### src/rtl/onchip_mem_arbiter.sv
// Two-master Avalon-MM arbiter in front of a shared single-port RAM.
// Zero-wait-state grants, round-robin on conflict, one-cycle read latency.
module onchip_mem_arbiter #(
    parameter int ADDR_W = 11,
    parameter int DATA_W = 32
) (
    input  logic                  clk,
    input  logic                  reset,

    input  logic [ADDR_W-1:0]     m0_address,
    input  logic [DATA_W/8-1:0]   m0_byteenable,
    input  logic                  m0_read,
    input  logic                  m0_write,
    input  logic [DATA_W-1:0]     m0_writedata,
    output logic                  m0_waitrequest,
    output logic [DATA_W-1:0]     m0_readdata,
    output logic                  m0_readdatavalid,

    input  logic [ADDR_W-1:0]     m1_address,
    input  logic [DATA_W/8-1:0]   m1_byteenable,
    input  logic                  m1_read,
    input  logic                  m1_write,
    input  logic [DATA_W-1:0]     m1_writedata,
    output logic                  m1_waitrequest,
    output logic [DATA_W-1:0]     m1_readdata,
    output logic                  m1_readdatavalid,

    output logic [ADDR_W-1:0]     mem_address,
    output logic [DATA_W/8-1:0]   mem_byteenable,
    output logic                  mem_chipselect,
    output logic                  mem_write,
    output logic [DATA_W-1:0]     mem_writedata,
    output logic                  mem_clken,
    input  logic [DATA_W-1:0]     mem_readdata,

    input  logic                  halt
);

    logic w_req0;
    logic w_req1;
    logic w_gnt;
    logic w_sel;
    logic w_is_write;

    logic r_rd_pend;
    logic r_rd_src;
    logic r_last_grant;

    assign w_req0 = m0_read | m0_write;
    assign w_req1 = m1_read | m1_write;

    // w_sel stays 0 without a grant so the RAM bus is driven from master 0
    always_comb begin
        w_gnt = 1'b0;
        w_sel = 1'b0;
        if (!reset && !halt) begin
            if (w_req0 && w_req1) begin
                w_gnt = 1'b1;
                w_sel = ~r_last_grant;
            end else if (w_req0) begin
                w_gnt = 1'b1;
                w_sel = 1'b0;
            end else if (w_req1) begin
                w_gnt = 1'b1;
                w_sel = 1'b1;
            end
        end
    end

    assign w_is_write = w_sel ? m1_write : m0_write;

    assign mem_chipselect = w_gnt;
    assign mem_write      = w_gnt & w_is_write;
    assign mem_address    = w_sel ? m1_address    : m0_address;
    assign mem_byteenable = w_sel ? m1_byteenable : m0_byteenable;
    assign mem_writedata  = w_sel ? m1_writedata  : m0_writedata;
    assign mem_clken      = ~reset;

    assign m0_waitrequest = ~(w_gnt & ~w_sel);
    assign m1_waitrequest = ~(w_gnt &  w_sel);

    assign m0_readdata = mem_readdata;
    assign m1_readdata = mem_readdata;

    assign m0_readdatavalid = r_rd_pend & ~r_rd_src & ~reset;
    assign m1_readdatavalid = r_rd_pend &  r_rd_src & ~reset;

    always_ff @(posedge clk or posedge reset) begin
        if (reset) begin
            r_rd_pend    <= 1'b0;
            r_rd_src     <= 1'b0;
            r_last_grant <= 1'b1;
        end else begin
            r_rd_pend <= w_gnt & ~w_is_write;
            if (w_gnt) begin
                r_rd_src     <= w_sel;
                r_last_grant <= w_sel;
            end
        end
    end

endmodule

### config.mk
export PLATFORM = asap7
export DESIGN_NAME = onchip_mem_arbiter
export DESIGN_NICKNAME = d
export VERILOG_FILES = /design/src/rtl/onchip_mem_arbiter.sv
export SDC_FILE = /design/constraint.sdc
export NUM_CORES = 1
export LEC_CHECK = 0
export ABC_AREA = 0
export BUFFER_PORTS_ARGS = -buffer_cell BUFx2_ASAP7_75t_R
export CORE_ASPECT_RATIO = 0.9
export CORE_UTILIZATION = 29
export CORNER = WC
export DETAILED_ROUTE_END_ITERATION = 12
export GPL_ROUTABILITY_DRIVEN = 0
export MAX_ROUTING_LAYER = M5
export PLACE_DENSITY = 0.85
export SYNTH_ARGS = -nofsm -noshare
export SYNTH_HDL_FRONTEND = slang
export SYNTH_SLANG_ARGS = --single-unit
### constraint.sdc
# times in ps, capacitances in fF
create_clock -name clk -period 470 [get_ports clk]
set_input_delay 0 -clock clk [delete_from_list [all_inputs] [get_ports clk]]
set_output_delay 0 -clock clk [all_outputs]
set_load 2 [all_outputs]
## After elaboration in Yosys (flattened, before gate mapping)

Cells that the tools add are included.

| word-level totals | value |
|---|---|
| output and inout port bits | 118 |
| register bits after elaboration | 3 |
| input port bits | 133 |

| cells by class | value |
|---|---|
| multiplexer cells | 11 |
| reductions and logical operators | 4 |
| bitwise operators | 17 |

Operators by type and width:

| kind | number |
|---|---|
| $mux 32 | 1 |
| $mux 11 | 1 |
| $and 1x1->1 | 8 |
| $mux 1 | 8 |
| $not 1->1 | 7 |
| $mux 4 | 1 |
| $logic_and 1x1->1 | 2 |
| $logic_not 1->1 | 2 |
| $or 1x1->1 | 2 |

## Logic depth before layout (Yosys ltp)

Gate-level depths: netlist of run 1.

| depth | value |
|---|---|
| word-level depth | 8 |
| depth in mapped cells | 6 |

## Worst setup path before layout of run 1

No wires, ideal clock.

| timing | value |
|---|---|
| kind | flip-flop to flip-flop |
| start | reg r_last_grant |
| end | reg r_rd_pend |
| slack | 130.8 ps |
| data required time | 437.0 ps |
| arrival | 306.3 ps |
| stages on the path, launching flop included | 7 |
| cell sequence | DFFASRHQNx1 INVx1 AOI221x1 BUFx6f NAND2x1 OA211x2 BUFx3 |

| on the way | value |
|---|---|
| cells in the longest elaborated chain, start to end | 6 |

Ends and longest elaborated chain:

| element | line | source |
|---|---|---|
| start, declared | 47 | `logic r_last_grant;` |
| start signal, assigned | 97 | `r_last_grant <= w_sel;` |
| $not 1->1 | 59 | `w_sel = ~r_last_grant;` |
| $mux 1 | 57 | `if (w_req0 && w_req1) begin` |
| $mux 1 | 56 | `if (!reset && !halt) begin` |
| $mux 1 | 70 | `assign w_is_write = w_sel ? m1_write : m0_write;` |
| $not 1->1 | 94 | `r_rd_pend <= w_gnt & ~w_is_write;` |
| $and 1x1->1 | 94 |  |
| end signal, assigned | 94 |  |
| end, declared | 45 | `logic r_rd_pend;` |

Every way passes these cells.
A chain may end at the register's enable or synchronous reset.

## Worst setup path after layout of run 1

| timing | value |
|---|---|
| start | reg r_last_grant |
| end | out mem_address[9] |

| on the way | value |
|---|---|
| cells in the longest elaborated chain, start to end | 4 |

Ends and longest elaborated chain:

| element | line | source |
|---|---|---|
| $not 1->1 | 59 |  |
| $mux 1 | 57 |  |
| $mux 1 | 56 |  |
| $mux 11 | 74 | `assign mem_address = w_sel ? m1_address : m0_address;` |
| end, declared | 28 | `output logic [ADDR_W-1:0] mem_address,` |

Every way passes these cells.

==> results of run 1 <==
-- cell type report --
type	count	area, sq um
tap	52	1.52
timing repair buffer	158	11.6
inverter	9	0.408
fill	322	31.4
sequential	3	1.14
clock buffer	4	0.292
tie	3	0.131
multi-input combinational	108	9.65
-- flip-flops by register name, indices dropped and copies added (netlist names) --
name	cells
r_last_grant	1
r_rd_pend	1
r_rd_src	1
-- cell usage after synthesis --
master        n
AND2x2       47
AND3x1        2
AO21x1       47
AOI221x1      1
BUFx2        73
BUFx3         2
BUFx6f        1
DFFASRHQNx1   3
INVx1         8
INVx2         1
NAND2x1       3
OA211x2       1
OAI21x1       2
OR2x2         2
OR3x1         3
TIEHIx1       1
-- cells in the final DEF (no fill, tap or decap) --
cell type    synthesis  routed
TIEHIx1              1       3
OR3x1                3       3
AND2x2              47      47
AOI221x1             1       1
OAI21x1              2       2
BUFx2               73     160
DFFASRHQNx1          3       3
OR2x2                2       2
INVx2                1       1
AND3x1               2       2
BUFx3                2       1
AO21x1              47      47
BUFx5                0       1
INVx1                8       8
NAND2x1              3       3
OA211x2              1       1
-- layer usage --
layer	vias up	GRT usage
M1	736	-
M2	822	0.121
M3	188	0.118
M4	184	0.0539
M5	0	0.0607
M6	0	-
M7	-	-
-- worst max-delay path: cells and delay by family (launching register included) --
kind	cells	cell delay [ps]
buffers and inverters	3	138
DFF	1	96
AOI/OAI and AO/OA	2	69
and+or+nand+nor	1	60
-- worst min path at each step --
| stage | startpoint | endpoint |
|---|---|---|
| after CTS | mem_readdata[11] | m0_readdata[11] |
| final | mem_readdata[8] | m1_readdata[8] |
| after detailed placement | mem_readdata[11] | m0_readdata[11] |
| after floorplan | reset | r_rd_pend |
| after global placement | mem_readdata[11] | m0_readdata[11] |
| after global routing | mem_readdata[17] | m1_readdata[17] |
-- through the flow --
stage / worst slack (ps) / util / hold slack [ps]
floorplan: 131 / - / -2.29
CTS: 44.7 / 0.440 / 0.0687
finish: 35.7 / 0.440 / 0.0606
global route: 20.7 / 0.440 / 0.0283
detailed placement: 101 / 0.433 / 0.0687
global placement: 105 / 0.433 / 0.0687
-- report_power, final --
group	total [mW]	switching [mW]	internal (mW)
clock network	0.00984	0.00324	0.00660
registers	0.00641	0.000683	0.00572
logic	0.0469	0.0198	0.0268
-- cell families after synthesis --
family,synth area share
other cells,0.00259
flops,0.0674
simple gates,0.295
buf+inv,0.358
compound gates,0.276
-- repair_timing --
action	4_1_cts	5_1_grt
endpoints found under the hold margin	3	0
resized for setup	0	0
setup buffers	0	0
hold buffers	2	0
setup endpoints to repair	0	0
==> reports/summary.txt, run 1 <==
status = finished, final reports clean
vias per cell = 5.73
RSZ-0062 raised after global routing = false
WS Path Type = reg2out
CTS Sinks = 3
DRT M2 WL = 159 um
Power Dens Cells = 2550 nW/um^2
via count = 1930
max-slew violations = 0
Antenna Violating Nets Remaining = 0
share of layout cells above drive strength 1 = 0.747
vias in the first global route = 1958
antenna diode count = 0
Mapped Area = 16.9 sq um
Total Power = 0.0631 mW
final setup violating endpoints = 0
Setup crit start = r_last_grant
die width = 10.0 um
Worst R2R Setup Slack = 93 ps
Static Leak = 327 nW
FMAX = 2.30 GHz
Synth Instances = 197
Max Cap Violations = 0
final hold viol count = 0
All-Layer GR Usage = 0.0917
GRT overflow = 0
reg2reg start = r_last_grant
Worst R2R Path Depth = 5
DP HPWL = 472 um
CP peak stage delay = 96 ps
Placed Area = 24.3 sq um
largest net degree at the start of global routing = 52
Seq/Total Area, Yosys = 0.0674
FP Rows = 26
peak supply drop = 0.470 mV
fin nets = 419
Critical Path End = mem_address[9]
register bit total from synthesis = 3
Final period util = 0.924
I/O Buffers = 154
H-tree levels = 1
CTS tree = done
synth warn = 1
Top Metal Used = M5
DR WL/cell = 1.67 um
Min Clock Period, post-route = 434 ps
Die ar. = 92.8 sq um
Final Routed Wirelength = 563 um
Root Driver = BUFx2
Reg-to-Reg End = r_rd_pend
CTS max path bufs = 2
cell chain of the critical path = INVx1 -> AOI221x1 -> BUFx3 -> AND2x2 -> AO21x1 -> BUFx2
Critical Path AT = 434 ps
Clock transition at path regs = 14 ps
top fanout value on the critical path = 50
Layout Area Growth over Synthesis = 46.4%
Clk Latency, worst-skew pair = 51 ps
DRC = 0
Req. time, crit path = 470 ps
Chip Height = 9.24 um
M4 wire length = 114 um
Hold Crit Depth = 0
I/O pin total = 251
initial core utilization = 0.301
Synth area leader = BUFx2
Starting DRT DRC Count = 61
CTS Buf Count = 3
Worst-Margin Slew = 177 ps
placed cells = 331
top post-synthesis cells by area = BUFx2, AND2x2, AO21x1, DFFASRHQNx1, INVx1
Yosys cell types = 16
Setup Skew = 1.38 ps
Crit-path slowest cell = DFFASRHQNx1
first-pass GRT wire length = 871 um
Synth top area share = 0.315
crit start category = flop
Mapped Avg Cell Area = 0.0857 sq um
post-route cell area = 24.7 sq um
setup TNS = 0 ps
Min-Delay Path Class = in2out
Setup crit end kind = output pin
core region area = 56.1 sq um
Slew HR = 0.448
routed wl M3 = 203 um
Initial DRT Pass Iterations = 2
final non-filler cell total = 337
Power figures use the tool's default switching activity.
==> inputs of run 2 (changes only) <==
--- a/config.mk
+++ b/config.mk
@@ -7,13 +7,15 @@
 export LEC_CHECK = 0
 export ABC_AREA = 0
 export BUFFER_PORTS_ARGS = -buffer_cell BUFx2_ASAP7_75t_R
+export CELL_PAD_IN_SITES_DETAIL_PLACEMENT = 1
+export CELL_PAD_IN_SITES_GLOBAL_PLACEMENT = 2
 export CORE_ASPECT_RATIO = 0.9
-export CORE_UTILIZATION = 29
+export CORE_UTILIZATION = 11
 export CORNER = WC
 export DETAILED_ROUTE_END_ITERATION = 12
 export GPL_ROUTABILITY_DRIVEN = 0
 export MAX_ROUTING_LAYER = M5
-export PLACE_DENSITY = 0.85
+export PLACE_DENSITY = 0.84
 export SYNTH_ARGS = -nofsm -noshare
 export SYNTH_HDL_FRONTEND = slang
 export SYNTH_SLANG_ARGS = --single-unit
==> run 2 against run 1 <==
Total power increased by 6.5%; maximum frequency increased by 1.8%; global-route usage decreased by 4.7 points; non-clock buffer count grew 3; flip-flop and latch count did not move; largest power group unchanged; design area is 5.1% higher; final cell count increased by 11%; worst setup slack improved by 7.5 ps; register-to-register slack improved by 35 ps; wire length rose by 13%; sequential power barely moved.
==> reports/summary.txt, run 2 (synthesis results as in run 1) <==
I/O pin total = 251 (unchanged)
RSZ-0062 raised after global routing = false (unchanged)
core region area = 151 sq um (was 56.1 sq um)
All-Layer GR Usage = 0.0449 (was 0.0917)
Root Driver = BUFx4 (was BUFx2)
setup TNS = 0 ps (unchanged)
vias in the first global route = 2026 (was 1958)
max-slew violations = 0 (unchanged)
I/O Buffers = 154 (unchanged)
post-route cell area = 26.0 sq um (was 24.7 sq um)
die width = 15.1 um (was 10.0 um)
FMAX = 2.34 GHz (was 2.30 GHz)
Final Routed Wirelength = 637 um (was 563 um)
Clock transition at path regs = 16 ps (was 14 ps)
Initial DRT Pass Iterations = 2 (unchanged)
Layout Area Growth over Synthesis = 53.9% (was 46.4%)
top fanout value on the critical path = 35 (was 50)
Slew HR = 0.577 (was 0.448)
Antenna Violating Nets Remaining = 0 (unchanged)
FP Rows = 43 (was 26)
Setup Skew = 1.49 ps (was 1.38 ps)
CP peak stage delay = 97 ps (was 96 ps)
final hold viol count = 0 (unchanged)
Min Hold Slack = 0.0538 ps (was 0.0606 ps)
commonest non-fill, non-tap cells in the layout = BUFx2, AND2x2, AO21x1 (unchanged)
fin nets = 422 (was 419)
vias per cell = 5.18 (was 5.73)
post-CTS setup buffers = 0 (unchanged)
Clk Latency, worst-skew pair = 63 ps (was 51 ps)
Setup crit end kind = output pin (unchanged)
crit start category = flop (unchanged)
DRC = 0 (unchanged)
Worst Slack Setup Final = 43.2 ps (was 35.7 ps)
Req. time, crit path = 470 ps (about the same)
share of layout cells above drive strength 1 = 0.750 (was 0.747)
most common cell after layout, fill and taps aside = BUFx2 (unchanged)
peak supply drop = 0.470 mV (about the same)
Final period util = 0.908 (was 0.924)
Worst-Margin Slew = 135 ps (was 177 ps)
Static Leak = 333 nW (was 327 nW)
Min-Delay Path Class = in2out (unchanged)
Crit-path slowest cell = DFFASRHQNx1 (unchanged)
first-pass GRT wire length = 944 um (was 871 um)
Starting DRT DRC Count = 15 (was 61)
Critical Path AT = 427 ps (was 434 ps)
DR WL/cell = 1.70 um (was 1.67 um)
final setup violating endpoints = 0 (unchanged)
placed cells = 367 (was 331)
largest net degree at the start of global routing = 36 (was 52)
final non-filler cell total = 374 (was 337)
CTS max path bufs = 2 (unchanged)
status = finished, final reports clean (unchanged)
cell chain of the critical path = INVx1 -> AOI221x1 -> BUFx3 -> AND2x2 -> AO21x1 -> BUFx2 (unchanged)
Power Dens Cells = 2590 nW/um^2 (was 2550 nW/um^2)
Chip Height = 13.8 um (was 9.24 um)
CTS Buf Count = 3 (unchanged)
GRT overflow = 0 (unchanged)
initial core utilization = 0.112 (was 0.301)
Min Clock Period, post-route = 427 ps (was 434 ps)
WS Path Type = reg2out (unchanged)
H-tree levels = 1 (unchanged)
DP HPWL = 572 um (was 472 um)
CTS Sinks = 3 (unchanged)
CTS tree = done (unchanged)
via count = 1939 (was 1930)
Die ar. = 207 sq um (was 92.8 sq um)
largest registers = r_last_grant x1, r_rd_pend x1, r_rd_src x1 (unchanged)
Max Cap Violations = 0 (unchanged)
Placed Area = 25.4 sq um (was 24.3 sq um)
antenna diode count = 0 (unchanged)
pre-CTS setup slack = 84.2 ps (was 101 ps)
## run 2: critical path, delay by kind of cell (launching register included)
kind	cells	cell delay, ps
flops	1	97
compound gates	2	73
simple gates	1	52
buf+inv	3	128
## run 2: power by group
group / switching [mW] / leakage (nW) / internal (mW)
clock network: 0.00313 / 5.89 / 0.0105
registers: 0.000723 / 6.70 / 0.00571
logic: 0.0199 / 320 / 0.0269
## run 2: worst paths after layout
check	endpoint	from	slack [ps]	cells after the start
min in group asynchronous	r_rd_src	reset	10	4
max in group asynchronous	r_last_grant	reset	412	4
worst max-delay path	mem_writedata[14]	r_last_grant	43	6
worst min-delay path	m1_readdata[20]	mem_readdata[20]	0.05	0
worst min register to register	r_last_grant	r_last_grant	83	1
worst max register to register	r_rd_pend	r_last_grant	128	5
## run 2: final cells by class
| class | count | area [sq um] |
|---|---|---|
| multi-input cells | 108 | 9.65 |
| clock buffers | 4 | 0.379 |
| well taps | 86 | 2.51 |
| fillers | 783 | 125 |
| inverters | 9 | 0.408 |
| repair buffers | 161 | 11.8 |
| tie cells | 3 | 0.131 |
| flip-flops and latches | 3 | 1.14 |
## run 2: timing repair
item	in CTS	in global routing
hold buffers	3	0
endpoints found under the hold margin	4	0
gates resized for setup	0	1
setup endpoints to repair	0	18
## run 2: through the flow
step	power, mW	util
2_1_floorplan	0.0422	-
3_3_place_gp	0.0538	0.168
3_5_place_dp	0.0540	0.168
4_1_cts	0.0681	0.172
5_1_grt	0.0705	0.172
6_report	0.0672	0.172
## run 2: metal layers
layer  share of wire  up-vias  routed length [um]  track usage
M1                 -      742                   -            -
M6                 0        0                   0            -
M3              0.38      176                 239       0.0580
M5              0.17        0                 109       0.0338
M4              0.13      199                  85       0.0162
M7                 0        -                   0            -
M2              0.32      822                 203       0.0650
==> inputs of run 3 (changes only) <==
--- a/config.mk
+++ b/config.mk
@@ -10,12 +10,12 @@
 export CELL_PAD_IN_SITES_DETAIL_PLACEMENT = 1
 export CELL_PAD_IN_SITES_GLOBAL_PLACEMENT = 2
 export CORE_ASPECT_RATIO = 0.9
-export CORE_UTILIZATION = 11
+export CORE_UTILIZATION = 10
 export CORNER = WC
 export DETAILED_ROUTE_END_ITERATION = 12
 export GPL_ROUTABILITY_DRIVEN = 0
 export MAX_ROUTING_LAYER = M5
-export PLACE_DENSITY = 0.84
+export PLACE_DENSITY = 0.81
 export SYNTH_ARGS = -nofsm -noshare
 export SYNTH_HDL_FRONTEND = slang
 export SYNTH_SLANG_ARGS = --single-unit
==> constraint.sdc (replaced) <==
# times in ps, capacitances in fF
create_clock -name clk -period 355 [get_ports clk]
set_input_delay 0 -clock clk [delete_from_list [all_inputs] [get_ports clk]]
set_output_delay 0 -clock clk [all_outputs]
set_load 2 [all_outputs]
==> run 3 against run 2 <==
The flow now finishes with violations (negative setup slack); flip-flop and latch count stayed put; wire length is 13% higher; via count is 2.1% higher; critical endpoint is now mem_writedata[31]; highest routed layer unchanged.
==> reports/summary.txt, run 3 (synthesis results as in run 1) <==
Final Routed Wirelength = 717 um (was 637 um)
Clock transition at path regs = 15 ps (was 16 ps)
Slew HR = 0.759 (was 0.577)
Setup crit start = r_last_grant (unchanged)
GRT overflow = 0 (unchanged)
max-slew violations = 0 (unchanged)
core region area = 166 sq um (was 151 sq um)
Setup crit end kind = output pin (unchanged)
clock power share = 0.184 (was 0.203)
Static Leak = 393 nW (was 333 nW)
most common cell after layout, fill and taps aside = BUFx2 (unchanged)
CTS max path bufs = 2 (unchanged)
commonest non-fill, non-tap cells in the layout = BUFx2, AND2x2, AO21x1 (unchanged)
pre-CTS setup slack = 11.4 ps (was 84.2 ps)
P_sw = 0.0336 mW (was 0.0238 mW)
CTS tree = done (unchanged)
reg2reg start = r_last_grant (unchanged)
final hold viol count = 0 (unchanged)
Worst-Margin Slew = 77.1 ps (was 135 ps)
Net Sw Frac = 0.344 (was 0.354)
largest registers = r_last_grant x1, r_rd_pend x1, r_rd_src x1 (unchanged)
initial core utilization = 0.102 (was 0.112)
vias per cell = 5.13 (was 5.18)
Min-Delay Path Class = in2out (unchanged)
WS Path Type = reg2out (unchanged)
vias in the first global route = 2135 (was 2026)
I/O pin total = 251 (unchanged)
DP HPWL = 625 um (was 572 um)
peak supply drop = 0.704 mV (was 0.470 mV)
Reg-to-Reg End = r_rd_pend (unchanged)
final non-filler cell total = 386 (was 374)
share of power burned in registers = 0.086 (was 0.096)
FP Rows = 45 (was 43)
CTS Sinks = 3 (unchanged)
Worst R2R Path Depth = 6 (was 5)
Setup Skew = 1.26 ps (was 1.49 ps)
failing checks = negative setup slack
FMAX = 2.54 GHz
Antenna Violating Nets Remaining = 0 (unchanged)
CTS Buf Count = 3 (unchanged)
Min Hold Slack = 0.0605 ps (was 0.0538 ps)
post-route cell area = 28.1 sq um (was 26.0 sq um)
Min Clock Period, post-route = 394 ps
Total Power = 0.0975 mW (was 0.0672 mW)
I/O Buffers = 154 (unchanged)
share of layout cells above drive strength 1 = 0.757 (was 0.750)
top fanout value on the critical path = 9 (was 35)
Die ar. = 225 sq um (was 207 sq um)
via count = 1979 (was 1939)
Layout Area Growth over Synthesis = 66.3% (was 53.9%)
placed cells = 375 (was 367)
antenna diode count = 0 (unchanged)
Initial DRT Pass Iterations = 2 (unchanged)
Critical Path End = mem_writedata[31] (was mem_writedata[14])
largest net degree at the start of global routing = 27 (was 36)
Starting DRT DRC Count = 32 (was 15)
Critical Path AT = 394 ps (was 427 ps)
final setup violating endpoints = 49 (was 0)
Clk Latency, worst-skew pair = 63 ps (about the same)
Req. time, crit path = 355 ps (was 470 ps)
Root Driver = BUFx4 (unchanged)
H-tree levels = 1 (unchanged)
die width = 15.7 um (was 15.1 um)
final core utilization = 0.169 (was 0.172)
status = complete, but fails checks (was finished, final reports clean)
Placed Area = 26.0 sq um (was 25.4 sq um)
Int Power = 0.0635 mW (was 0.0431 mW)
DR WL/cell = 1.86 um (was 1.70 um)
fin nets = 430 (was 422)
first-pass GRT wire length = 1090 um (was 944 um)
Worst R2R Setup Slack = 26 ps (was 128 ps)
RSZ-0062 raised after global routing = true (was false)
All-Layer GR Usage = 0.0488 (was 0.0449)
setup TNS = -1498 ps (was 0 ps)
Power Dens Cells = 3470 nW/um^2 (was 2590 nW/um^2)
Chip Height = 14.3 um (was 13.8 um)
Worst Slack Setup Final = -39.1 ps (was 43.2 ps)
Comb power frac = 0.730 (was 0.702)
Final period util = 1.11
Max Cap Violations = 0 (unchanged)
crit start category = flop (unchanged)
DRC = 0 (unchanged)
run 3: final cells by class:
class                           instances  area, sq um
Inverter                                9        0.467
Multi-Input combinational cell        108         9.65
Sequential cell                         3         1.14
Clock buffer                            4        0.379
Timing Repair Buffer                  169         13.7
Fill cell                             856          138
Tap cell                               90         2.62
Tie cell                                3        0.131
run 3: power groups by stage:
| stage | sequential, mW | clock [mW] | combinational [mW] |
|---|---|---|---|
| after global routing | 0.00846 | 0.0189 | 0.0752 |
| after CTS | 0.00840 | 0.0182 | 0.0715 |
| after detailed placement | 0.00851 | 0 | 0.0654 |
| final | 0.00837 | 0.0180 | 0.0711 |
| after floorplan | 0.00849 | 0 | 0.0474 |
| after global placement | 0.00847 | 0 | 0.0649 |
run 3: layer usage:
metal  global-route usage  vias up  routed length, um
M1                      -      758                  -
M5                 0.0279        0                 97
M2                 0.0717      864                244
M7                      -        -                  0
M3                 0.0660      171                283
M6                      -        0                  0
M4                 0.0208      186                 91
run 3: how the worst min path moves through the flow:
stage                     start               to  cells past startpoint
6_report       mem_readdata[14]  m0_readdata[14]                      0
5_1_grt         mem_readdata[0]   m1_readdata[0]                      0
4_1_cts        mem_readdata[13]  m0_readdata[13]                      0
3_5_place_dp   mem_readdata[13]  m0_readdata[13]                      0
3_3_place_gp   mem_readdata[13]  m0_readdata[13]                      0
2_1_floorplan             reset        r_rd_pend                      1
run 3: what timing repair did:
| action | CTS | global route |
|---|---|---|
| pin swaps | 1 | 0 |
| gates resized for setup | 33 | 6 |
| hold endpoints to repair | 4 | 0 |
| hold buffers | 3 | 0 |
| setup buffers | 2 | 0 |
| cloned | 2 | 0 |
| endpoints found under the setup margin | 50 | 50 |
run 3: critical path, cell delays in order (launching register included):
cell,delay (ps)
DFFASRHQNx1,91
INVx1,23
AOI221x1,39
BUFx6f,46
BUFx6f,32
AND2x2,31
AO21x1,32
BUFx2,34
